### src/rtl/uart_pkg.sv
// rtl/uart_pkg.sv - shared UART types, frame constants and baud helper
package uart_pkg;

  typedef enum logic [1:0] {IDLE, START, DATA, STOP} state_t;

  localparam int DATA_BITS = 8;
  localparam int STOP_BITS = 1;

  // Integer division on purpose: the small baud error is tolerated, no fractional accumulator.
  function automatic int calc_clks_per_bit(input int clk_freq, input int baud);
    return clk_freq / baud;
  endfunction

endpackage

### src/rtl/uart_baud_gen.sv
// rtl/uart_baud_gen.sv - bit-time counter producing a pulse on the last cycle of each bit
module uart_baud_gen #(
  parameter int CLKS_PER_BIT = 4
) (
  input  logic clk,
  input  logic reset,
  input  logic clear,
  output logic bit_done
);

  localparam int CNT_W = $clog2(CLKS_PER_BIT);
  localparam logic [CNT_W-1:0] LAST = CNT_W'(CLKS_PER_BIT - 1);

  if (CLKS_PER_BIT < 2) begin : g_bad_cfg
    $error("uart_baud_gen: CLKS_PER_BIT must be at least 2");
  end

  logic [CNT_W-1:0] count;

  always_ff @(posedge clk) begin
    if (reset || clear) begin
      count <= '0;
    end else if (count == LAST) begin
      count <= '0;
    end else begin
      count <= count + 1'b1;
    end
  end

  assign bit_done = (count == LAST);

endmodule

### src/rtl/uart_tx.sv
// rtl/uart_tx.sv - 8N1 UART transmitter with valid/ready byte input and registered TXD
module uart_tx
  import uart_pkg::*;
#(
  parameter int CLK_FREQ     = 27000000,
  parameter int BAUD         = 115200,
  parameter int CLKS_PER_BIT = calc_clks_per_bit(CLK_FREQ, BAUD)
) (
  input  logic       clk,
  input  logic       reset,
  input  logic [7:0] tx_data,
  input  logic       tx_valid,
  output logic       tx_ready,
  output logic       busy,
  output logic       TXD
);

  localparam logic [2:0] LAST_BIT = 3'(DATA_BITS - 1);

  state_t     state;
  logic [7:0] shift;
  logic [2:0] bit_idx;
  logic       txd_q;
  logic       busy_q;
  logic       idle_q;
  logic       bit_done;
  logic       accept;

  // Holding the counter clear while idle makes the start bit full length from the accept edge.
  uart_baud_gen #(
    .CLKS_PER_BIT(CLKS_PER_BIT)
  ) u_baud (
    .clk     (clk),
    .reset   (reset),
    .clear   (state == IDLE),
    .bit_done(bit_done)
  );

  assign tx_ready = idle_q && !reset;
  assign accept   = tx_valid && tx_ready;
  assign busy     = busy_q;
  assign TXD      = txd_q;

  always_ff @(posedge clk) begin
    if (reset) begin
      state   <= IDLE;
      shift   <= '0;
      bit_idx <= '0;
      txd_q   <= 1'b1;
      busy_q  <= 1'b0;
      idle_q  <= 1'b1;
    end else begin
      case (state)
        IDLE: begin
          if (accept) begin
            shift  <= tx_data;
            state  <= START;
            txd_q  <= 1'b0;
            busy_q <= 1'b1;
            idle_q <= 1'b0;
          end
        end
        START: begin
          if (bit_done) begin
            state   <= DATA;
            bit_idx <= '0;
            txd_q   <= shift[0];
          end
        end
        DATA: begin
          if (bit_done) begin
            if (bit_idx == LAST_BIT) begin
              state   <= STOP;
              bit_idx <= '0;
              txd_q   <= 1'b1;
            end else begin
              bit_idx <= bit_idx + 1'b1;
              shift   <= {1'b0, shift[7:1]};
              txd_q   <= shift[1];
            end
          end
        end
        STOP: begin
          if (bit_done) begin
            state  <= IDLE;
            busy_q <= 1'b0;
            idle_q <= 1'b1;
          end
        end
        default: state <= IDLE;
      endcase
    end
  end

endmodule

### config.mk
export PLATFORM = asap7
export DESIGN_NAME = uart_tx
export DESIGN_NICKNAME = d
export VERILOG_FILES = /design/src/rtl/uart_pkg.sv /design/src/rtl/uart_baud_gen.sv /design/src/rtl/uart_tx.sv
export SDC_FILE = /design/constraint.sdc
export NUM_CORES = 1
export LEC_CHECK = 0
export ABC_AREA = 1
export ABC_CLOCK_PERIOD_IN_PS = 230
export BUFFER_PORTS_ARGS = -buffer_cell BUFx3_ASAP7_75t_R
export CAP_MARGIN = 5
export CORE_AREA = 2 2 9.3 8.1
export CORNER = BC
export DETAILED_ROUTE_END_ITERATION = 8
export DIE_AREA = 0 0 11.3 10.1
export PLACE_DENSITY = 0.75
export SYNTH_ARGS = -nofsm -noshare
export SYNTH_HDL_FRONTEND = slang
export SYNTH_SLANG_ARGS = --single-unit
### constraint.sdc
# times in ps, capacitances in fF
create_clock -name clk -period 230 [get_ports clk]
set_input_delay 34.5 -clock clk [delete_from_list [all_inputs] [get_ports clk]]
set_output_delay 34.5 -clock clk [all_outputs]
set_load 2 [all_outputs]
==> results of run 1 <==
## cell usage in the layout (no fill, tap or decap), types with 4 or more instances in the layout
master,instances
NOR2x1,16
NAND2x1,27
INVx1,23
BUFx3,15
NAND3x1,10
NAND2x2,6
OAI21x1,21
AOI21x1,25
NOR2x2,4
DFFHQNx1,24
## stage by stage
| step | instance area (sq um) | instances | hold slack, ps | setup WS, ps |
|---|---|---|---|---|
| after floorplan | 22.8 | 179 | 38.4 | 68.9 |
| after CTS | 25.0 | 236 | 11.5 | 44.9 |
| after detailed placement | 24.7 | 233 | 39.9 | 48.3 |
| after global routing | 25.0 | 236 | 10.5 | 38.3 |
| final | 25.0 | 236 | 11.6 | 43.1 |
| after global placement | 24.7 | 233 | 39.2 | 50.6 |
## routing by layer
layer / wire [microns] / global-route usage, %
M5: 7 / 1.11
M6: 0 / 0
M2: 146 / 8.95
M7: 0 / 0
M3: 163 / 7.52
M4: 29 / 2.32
## worst max-delay path, cell delays in order (launching register included)
cell      delay [ps]
DFFHQNx1          67
INVx3             16
NOR2x2            16
OAI21x1           21
NAND2x2           29
NAND3x1           11
AOI21x1           10
## flip-flops by register name, indices dropped and copies added (netlist names)
signal / count
shift: 8
u_baud.count: 8
bit_idx: 3
state: 2
TXD: 1
busy: 1
idle_q: 1
## worst max-delay path by stage
stage	cells past startpoint	to	from	slack, ps
floorplan	6	shift[1]	u_baud.count[0]	69
detailed placement	7	shift[6]	state[1]	48
CTS	6	shift[2]	state[0]	45
finish	6	shift[5]	state[0]	43
global route	6	shift[3]	state[0]	38
global placement	7	shift[6]	state[1]	51
## cell families after synthesis
kind of cell / after synthesis / synth area share, %
AO/OA/AOI/OAI: 52 / 26.6
XOR/XNOR: 3 / 2.11
buffers and inverters: 31 / 8.07
flip-flops: 24 / 30.7
AND/OR/NAND/NOR: 69 / 32.5
## power groups by stage
stage,Clock [mW],Combinational [mW],Sequential [mW]
finish,0.0654,0.287,0.233
global route,0.0696,0.301,0.235
CTS,0.0667,0.289,0.233
detailed placement,0,0.288,0.240
global placement,0,0.286,0.239
floorplan,0,0.283,0.224
## layout make-up
cell class	count	area share [%]
Timing Repair Buffer	15	5.26
Inverter	26	4.85
Sequential cell	24	28.0
Multi-Input combinational cell	124	55.8
Tap cell	44	5.14
Clock buffer	3	0.876
==> out/summary.txt, run 1 <==
Outcome: completed
I/O Buffers: 13
Max cap viols: 0
Setup CP Type: reg2reg
Seq pwr share: 39.8%
Post-synth design cell area: 22.8 sq um
Crit-path max FO: 7
Maximum clock path buffer count: 2
Worst rel slew slack: 76.7%
Syn nets: 190
Vias in the first global route: 1,367
Top FF cell, synth: DFFHQNx1
Max Transition Viols Final: 0
Antenna cell count: 0
Via count: 1,427
Switching pwr: 278 uW
Pleak: 14.3 nW
Iter 0 DRT Violations: 6
Initial DRT Pass Iterations: 2
Max Clock Freq: 5350 MHz
P_int: 307 uW
Root buf cell: BUFx2
Pwr/cell area: 23,400 nW/um^2
Async set-or-reset flop fraction in the synthesized netlist: 0%
Worst EP arrival: 212 ps
CTS tree: done
CP endpoint kind: flop
Reg area: 7.00 sq um
Mean Syn Cell Area: 0.127 sq um
Reg2Reg Setup Slack: 43 ps
Fraction of layout cells with a size suffix above 1: 19.3%
Tightest Pin Transition: 74.5 ps
WL/cell: 1.47 microns
Layout Nets: 205
Hold Path Cell Cnt: 3
Area contributors post-synth: DFFHQNx1 (31%), AOI21x1 (13%), OAI21x1 (11%)
Switching share of power: 47.5%
Multi-input gate area: 13.9 sq um
Clock power frac: 11.2%
Skew-Pair Late Insertion Delay: 37 ps
Synthesized instance count: 179
RR Startpoint: state[0]
Setup TNS: 0 ps
CTS Hold Bufs: 0
Number of core rows: 22
Detailed placement HPWL: 285 microns
Core area: 43.0 sq um
Io pins: 14
Filler cells: 232
GPL Wtd Cong: 0.511
Pin count of the biggest net entering global routing: 16
Synth top area share: 30.7%
Setup Fix Bufs, Post-CTS: 0
Unique masters post-synth: 25
Setup violations, final: 0
CTS resizes: 0
Total GRT Usage: 4.07%
Flops & latches, synth: 24
Final antenna-violating net count: 0
Global route overflow: 0
Final hold viol count: 0
Pwr Total: 585 uW
Comb pwr share: 49.0%
Worst hold start: tx_data[7]
Most common cell in the synthesized netlist: NAND2x1
Clock transition at path regs: 30 ps
Final period util: 81.3%
Post-synthesis sequential area ratio: 30.7%
Die Y: 10.1 microns
Post-DR vias/cell: 6.05
DRC viols: 0
Die ar.: 114 sq um
H-tree depth: 1
Most frequent cells after synthesis: NAND2x1 (27), AOI21x1 (25), DFFHQNx1 (24)
First-pass GRT wire length: 603 microns
R2r worst-path depth: 6
RSZ-0062 raised after global routing: false
Synthesis-to-layout area growth: 9.60%
Peak VDD IR: 6.97 mV
Hold Crit Endpoint: shift[7]
Num CTS Buffers: 3
Die Wd: 11.3 microns
Total Wirelength: 347 microns
Clk sinks: 24
Synth Warn #: 1
Worst EP required: 255 ps
Post-synth top area cell: DFFHQNx1
R2r endpoint: shift[5]
Initial core utilization: 53.0%
Hold Path Class: in2reg
Post-Route Skew: 3.53 ps
Finished Core Util: 58.1%
Startpoint Class: flop
Fin crit period: 187 ps
Note: power is estimated with default switching activity, not from simulation.
==> run 2, diff against run 1 <==
--- a/config.mk
+++ b/config.mk
@@ -6,7 +6,7 @@
 export NUM_CORES = 1
 export LEC_CHECK = 0
 export ABC_AREA = 1
-export ABC_CLOCK_PERIOD_IN_PS = 230
+export ABC_CLOCK_PERIOD_IN_PS = 195
 export BUFFER_PORTS_ARGS = -buffer_cell BUFx3_ASAP7_75t_R
 export CAP_MARGIN = 5
 export CORE_AREA = 2 2 9.3 8.1
==> constraint.sdc (replaced) <==
# times in ps, capacitances in fF
create_clock -name clk -period 195 [get_ports clk]
set_input_delay 29.25 -clock clk [delete_from_list [all_inputs] [get_ports clk]]
set_output_delay 29.25 -clock clk [all_outputs]
set_load 2 [all_outputs]
==> run 2 against run 1 <==
Against the previous run:
- worst hold slack lost 5.3 ps
- combinational power is 22% higher
- die area stayed put
- critical endpoint is now shift[7]
- highest routed layer unchanged
==> out/summary.txt, run 2 (synthesis results as in run 1) <==
Max Clock Freq: 5410 MHz (was 5350 MHz)
WL M4: 30 microns (was 29 microns)
Initial DRT Pass Iterations: 3 (was 2)
Max cap viols: 0 (unchanged)
Iter 0 DRT Violations: 29 (was 6)
Total GRT Usage: 4.13% (was 4.07%)
Skew-Pair Late Insertion Delay: 36 ps (was 37 ps)
Pin count of the biggest net entering global routing: 16 (unchanged)
Worst EP required: 220 ps (was 255 ps)
Post-Route Skew: 3.33 ps (was 3.53 ps)
Vias in the first global route: 1,410 (was 1,367)
First-pass GRT wire length: 628 microns (was 603 microns)
Commonest non-fill, non-tap cell in the layout: NAND2x1 (unchanged)
Fraction of layout cells with a size suffix above 1: 20.5% (was 19.3%)
Antenna cell count: 0 (unchanged)
Crit-path max FO: 8 (was 7)
Outcome: completed (unchanged)
Tightest Pin Transition: 73.2 ps (was 74.5 ps)
CTS Hold Bufs: 0 (unchanged)
Post-DR vias/cell: 5.84 (was 6.05)
Total Wirelength: 344 microns (was 347 microns)
Max Transition Viols Final: 0 (unchanged)
Die Wd: 11.3 microns (unchanged)
RSZ-0062 raised after global routing: false (unchanged)
Num CTS Buffers: 3 (unchanged)
Hold slack: 6.30 ps (was 11.6 ps)
Final hold viol count: 0 (unchanged)
Biggest regs: shift x8, u_baud.count x8, bit_idx x3 (unchanged)
Final worst slack: 10.3 ps (was 43.1 ps)
Maximum clock path buffer count: 2 (unchanged)
Setup Fix Bufs, Post-CTS: 0 (unchanged)
Setup TNS: 0 ps (unchanged)
Final antenna-violating net count: 0 (unchanged)
WL/cell: 1.44 microns (was 1.47 microns)
Setup violations, final: 0 (unchanged)
Final period util: 94.7% (was 81.3%)
Number of core rows: 22 (unchanged)
Initial core utilization: 53.0% (unchanged)
Clk sinks: 24 (unchanged)
Worst rel slew slack: 77.1% (was 76.7%)
Pwr/cell area: 27,700 nW/um^2 (was 23,400 nW/um^2)
CTS resizes: 0 (unchanged)
Clock transition at path regs: 30 ps (about the same)
CP dominant cell by count: NOR2x2
Worst Path Buf+Inv: 0 (was 1)
M3 WL: 166 microns (was 163 microns)
Filler cells: 228 (was 232)
I/O Buffers: 13 (unchanged)
Pleak: 14.7 nW (was 14.3 nW)
CP endpoint kind: flop (unchanged)
Root buf cell: BUFx2 (unchanged)
Final instance area: 25.2 sq um (was 25.0 sq um)
Pwr Total: 699 uW (was 585 uW)
Critical path's largest stage delay: 64 ps (was 67 ps)
Setup CP Type: reg2reg (unchanged)
Pre-CTS setup slack: 18.5 ps (was 48.3 ps)
Synthesis-to-layout area growth: 10.8% (was 9.60%)
CP Cell Sequence: NAND2x2 > NOR2x2 > NOR2x2 > OAI21x1 > AOI21x1 (was INVx3 > NOR2x2 > OAI21x1 > NAND2x2 > NAND3x1 > AOI21x1)
CTS tree: done (unchanged)
Fin crit period: 185 ps (was 187 ps)
Startpoint Class: flop (unchanged)
Post-placement cell area: 25.0 sq um (was 24.7 sq um)
Crit-path leading delay family: simple AND/OR/NAND/NOR gates (was flip-flops)
Global route overflow: 0 (unchanged)
Wire length on M2: 142 microns (was 146 microns)
Die ar.: 114 sq um (unchanged)
Core area: 43.0 sq um (unchanged)
Detailed placement HPWL: 291 microns (was 285 microns)
Worst EP arrival: 210 ps (was 212 ps)
Die Y: 10.1 microns (unchanged)
Io pins: 14 (unchanged)
H-tree depth: 1 (unchanged)
Layout Nets: 208 (was 205)
Commonest cells after routing, fill and taps aside: NAND2x1 (27), AOI21x1 (25), DFFHQNx1 (24) (unchanged)
Peak VDD IR: 7.47 mV (was 6.97 mV)
DRC viols: 0 (unchanged)
Slowest-stage cell, CP: DFFHQNx1 (unchanged)
Hold Path Class: in2reg (unchanged)
Via count: 1,396 (was 1,427)
GPL Wtd Cong: 0.525 (was 0.511)
## run 2: cell types whose count changed in the layout (fill, tap and decap cells not counted)
cell,previous run,this run
BUFx3,15,18
## run 2: layout make-up
class	instances	area, sq um	share of cell area, %
Timing Repair Buffer	18	1.57	6.24
Clock buffer	3	0.219	0.867
Tap cell	44	1.28	5.09
Inverter	26	1.21	4.80
Multi-Input combinational cell	124	13.9	55.3
Sequential cell	24	7.00	27.7
## run 2: per-layer routing
metal / track usage (%) / up-vias / part of all wire [%]
M1: - / 610 / -
M5: 0.593 / 0 / 1.5
M3: 7.99 / 48 / 48
M2: 9.42 / 733 / 41
M7: 0 / - / 0
M4: 2.04 / 5 / 8.7
M6: 0 / 0 / 0
## run 2: per-stage QoR
| stage | instances | util, % |
|---|---|---|
| after floorplan | 179 | - |
| after global placement | 236 | 58.2 |
| after detailed placement | 236 | 58.2 |
| after CTS | 239 | 58.7 |
| after global routing | 239 | 58.7 |
| final | 239 | 58.7 |
## run 2: worst min-delay path, cell delays in order
cell and delay (ps):
BUFx3 10, NAND2x1 8, AOI21x1 8
## run 2: worst paths after layout
kind              startpoint  endpoint  slack (ps)  cells past startpoint
hold reg to reg       idle_q    idle_q          41                      1
hold / removal    tx_data[7]  shift[7]           6                      3
setup / recovery    state[0]  shift[7]          10                      5
setup reg to reg    state[0]  shift[7]          10                      5
## run 2: report_power, final
group	switching, mW	internal [mW]
Clock	0.0558	0.0212
Sequential	0.0362	0.237
Combinational	0.238	0.110
Total	0.330	0.369
==> run 3, diff against run 2 <==
--- a/config.mk
+++ b/config.mk
@@ -13,7 +13,9 @@
 export CORNER = BC
 export DETAILED_ROUTE_END_ITERATION = 8
 export DIE_AREA = 0 0 11.3 10.1
+export HOLD_SLACK_MARGIN = 10.0
 export PLACE_DENSITY = 0.75
 export SYNTH_ARGS = -nofsm -noshare
 export SYNTH_HDL_FRONTEND = slang
 export SYNTH_SLANG_ARGS = --single-unit
+export TNS_END_PERCENT = 50
==> run 3 against run 2 <==
Against the previous run:
- routed wire length grew 1.2%
- final area grew 0.29%
- setup slack lost 0.18 ps
- total power grew 0.14%
- flip-flop and latch count is the same
- fmax is essentially flat
- via count grew 0.29%
- sequential share of layout area shrank 0.080 points
==> out/summary.txt, run 3 (synthesis results as in run 1) <==
Outcome: completed (unchanged)
Post-Route Skew: 3.61 ps (was 3.33 ps)
Total Wirelength: 348 microns (was 344 microns)
CTS resizes: 0 (unchanged)
Die Y: 10.1 microns (unchanged)
Max cap viols: 0 (unchanged)
CP endpoint kind: flop (unchanged)
Worst rel slew slack: 77.0% (was 77.1%)
Maximum clock path buffer count: 2 (unchanged)
Pre-CTS setup slack: 18.5 ps (unchanged)
DRC viols: 0 (unchanged)
Setup TNS: 0 ps (unchanged)
Final hold viol count: 0 (unchanged)
Commonest cells after routing, fill and taps aside: NAND2x1 (27), AOI21x1 (25), DFFHQNx1 (24) (unchanged)
Final worst slack: 10.1 ps (was 10.3 ps)
CTS Hold Bufs: 1 (was 0)
WL/cell: 1.45 microns (was 1.44 microns)
Detailed placement HPWL: 291 microns (unchanged)
Worst EP arrival: 210 ps (about the same)
Skew-Pair Late Insertion Delay: 36 ps (about the same)
Num CTS Buffers: 3 (unchanged)
Fraction of layout cells with a size suffix above 1: 20.9% (was 20.5%)
Vias in the first global route: 1,415 (was 1,410)
Pleak: 14.8 nW (was 14.7 nW)
Final antenna-violating net count: 0 (unchanged)
Antenna cell count: 0 (unchanged)
Setup violations, final: 0 (unchanged)
Pwr Total: 700 uW (was 699 uW)
Layout Nets: 209 (was 208)
Fin crit period: 185 ps (about the same)
Tightest Pin Transition: 73.5 ps (was 73.2 ps)
GPL Wtd Cong: 0.525 (unchanged)
Startpoint Class: flop (unchanged)
H-tree depth: 1 (unchanged)
Biggest regs: shift x8, u_baud.count x8, bit_idx x3 (unchanged)
CTS tree: done (unchanged)
Max Clock Freq: 5410 MHz (about the same)
Global route overflow: 0 (unchanged)
Pin count of the biggest net entering global routing: 16 (unchanged)
Final period util: 94.8% (was 94.7%)
Die Wd: 11.3 microns (unchanged)
First-pass GRT wire length: 629 microns (was 628 microns)
Number of core rows: 22 (unchanged)
Io pins: 14 (unchanged)
Worst EP required: 220 ps (about the same)
I/O Buffers: 13 (unchanged)
Pwr/cell area: 27,700 nW/um^2 (about the same)
Clk sinks: 24 (unchanged)
Commonest non-fill, non-tap cell in the layout: NAND2x1 (unchanged)
Die ar.: 114 sq um (unchanged)
Hold Path Class: in2reg (unchanged)
Synthesis-to-layout area growth: 11.1% (was 10.8%)
Post-DR vias/cell: 5.83 (was 5.84)
Peak VDD IR: 7.48 mV (was 7.47 mV)
Max Transition Viols Final: 0 (unchanged)
Setup CP Type: reg2reg (unchanged)
Setup Fix Bufs, Post-CTS: 0 (unchanged)
Clock transition at path regs: 30 ps (about the same)
Root buf cell: BUFx2 (unchanged)
Initial DRT Pass Iterations: 3 (unchanged)
Initial core utilization: 53.0% (unchanged)
Via count: 1,400 (was 1,396)
Crit-path max FO: 8 (unchanged)
Total GRT Usage: 4.13% (about the same)
Iter 0 DRT Violations: 26 (was 29)
RSZ-0062 raised after global routing: false (unchanged)
Core area: 43.0 sq um (unchanged)
==> run 3: metrics by stage <==
stage | cell area [sq um] | hold WS, ps | instances | utilization [%]
floorplan | 22.8 | 34.4 | 179 | -
global placement | 25.0 | 39.3 | 236 | 58.2
detailed placement | 25.0 | 40.3 | 236 | 58.2
CTS | 25.3 | 17.6 | 240 | 58.9
global route | 25.3 | 17.6 | 240 | 58.9
finish | 25.3 | 18.3 | 240 | 58.9
==> run 3: layout make-up <==
| class | instances | area (sq um) |
|---|---|---|
| clock buffer | 3 | 0.219 |
| fill | 227 | 17.7 |
| inverter | 26 | 1.21 |
| multi-input combinational | 124 | 13.9 |
| sequential | 24 | 7.00 |
| tap | 44 | 1.28 |
| timing repair buffer | 19 | 1.65 |
==> run 3: per-layer routing <==
layer | track usage [%] | up-vias | routed length (microns)
M7 | 0 | - | 0
M5 | 0.593 | 0 | 5
M4 | 2.00 | 5 | 30
M1 | - | 612 | -
M2 | 9.42 | 735 | 144
M3 | 8.04 | 48 | 168
M6 | 0 | 0 | 0
==> run 3: final timing paths <==
check / start / to / slack (ps) / cells past startpoint
max: state[0] / shift[7] / 10 / 5
min: tx_data[7] / shift[7] / 18 / 4
max reg2reg: state[0] / shift[7] / 10 / 5
min reg2reg: idle_q / idle_q / 41 / 1
==> run 3: power by group <==
part	internal, mW	switching [mW]	leakage (nW)
Clock	0.0212	0.0560	0.130
Sequential	0.237	0.0363	3.87
Combinational	0.111	0.239	10.8
Total	0.369	0.331	14.8
==> run 3: critical path, cell delays in order (launching register included) <==
cell,delay (ps)
DFFHQNx1,64
NAND2x2,30
NOR2x2,26
NOR2x2,26
OAI21x1,12
AOI21x1,10
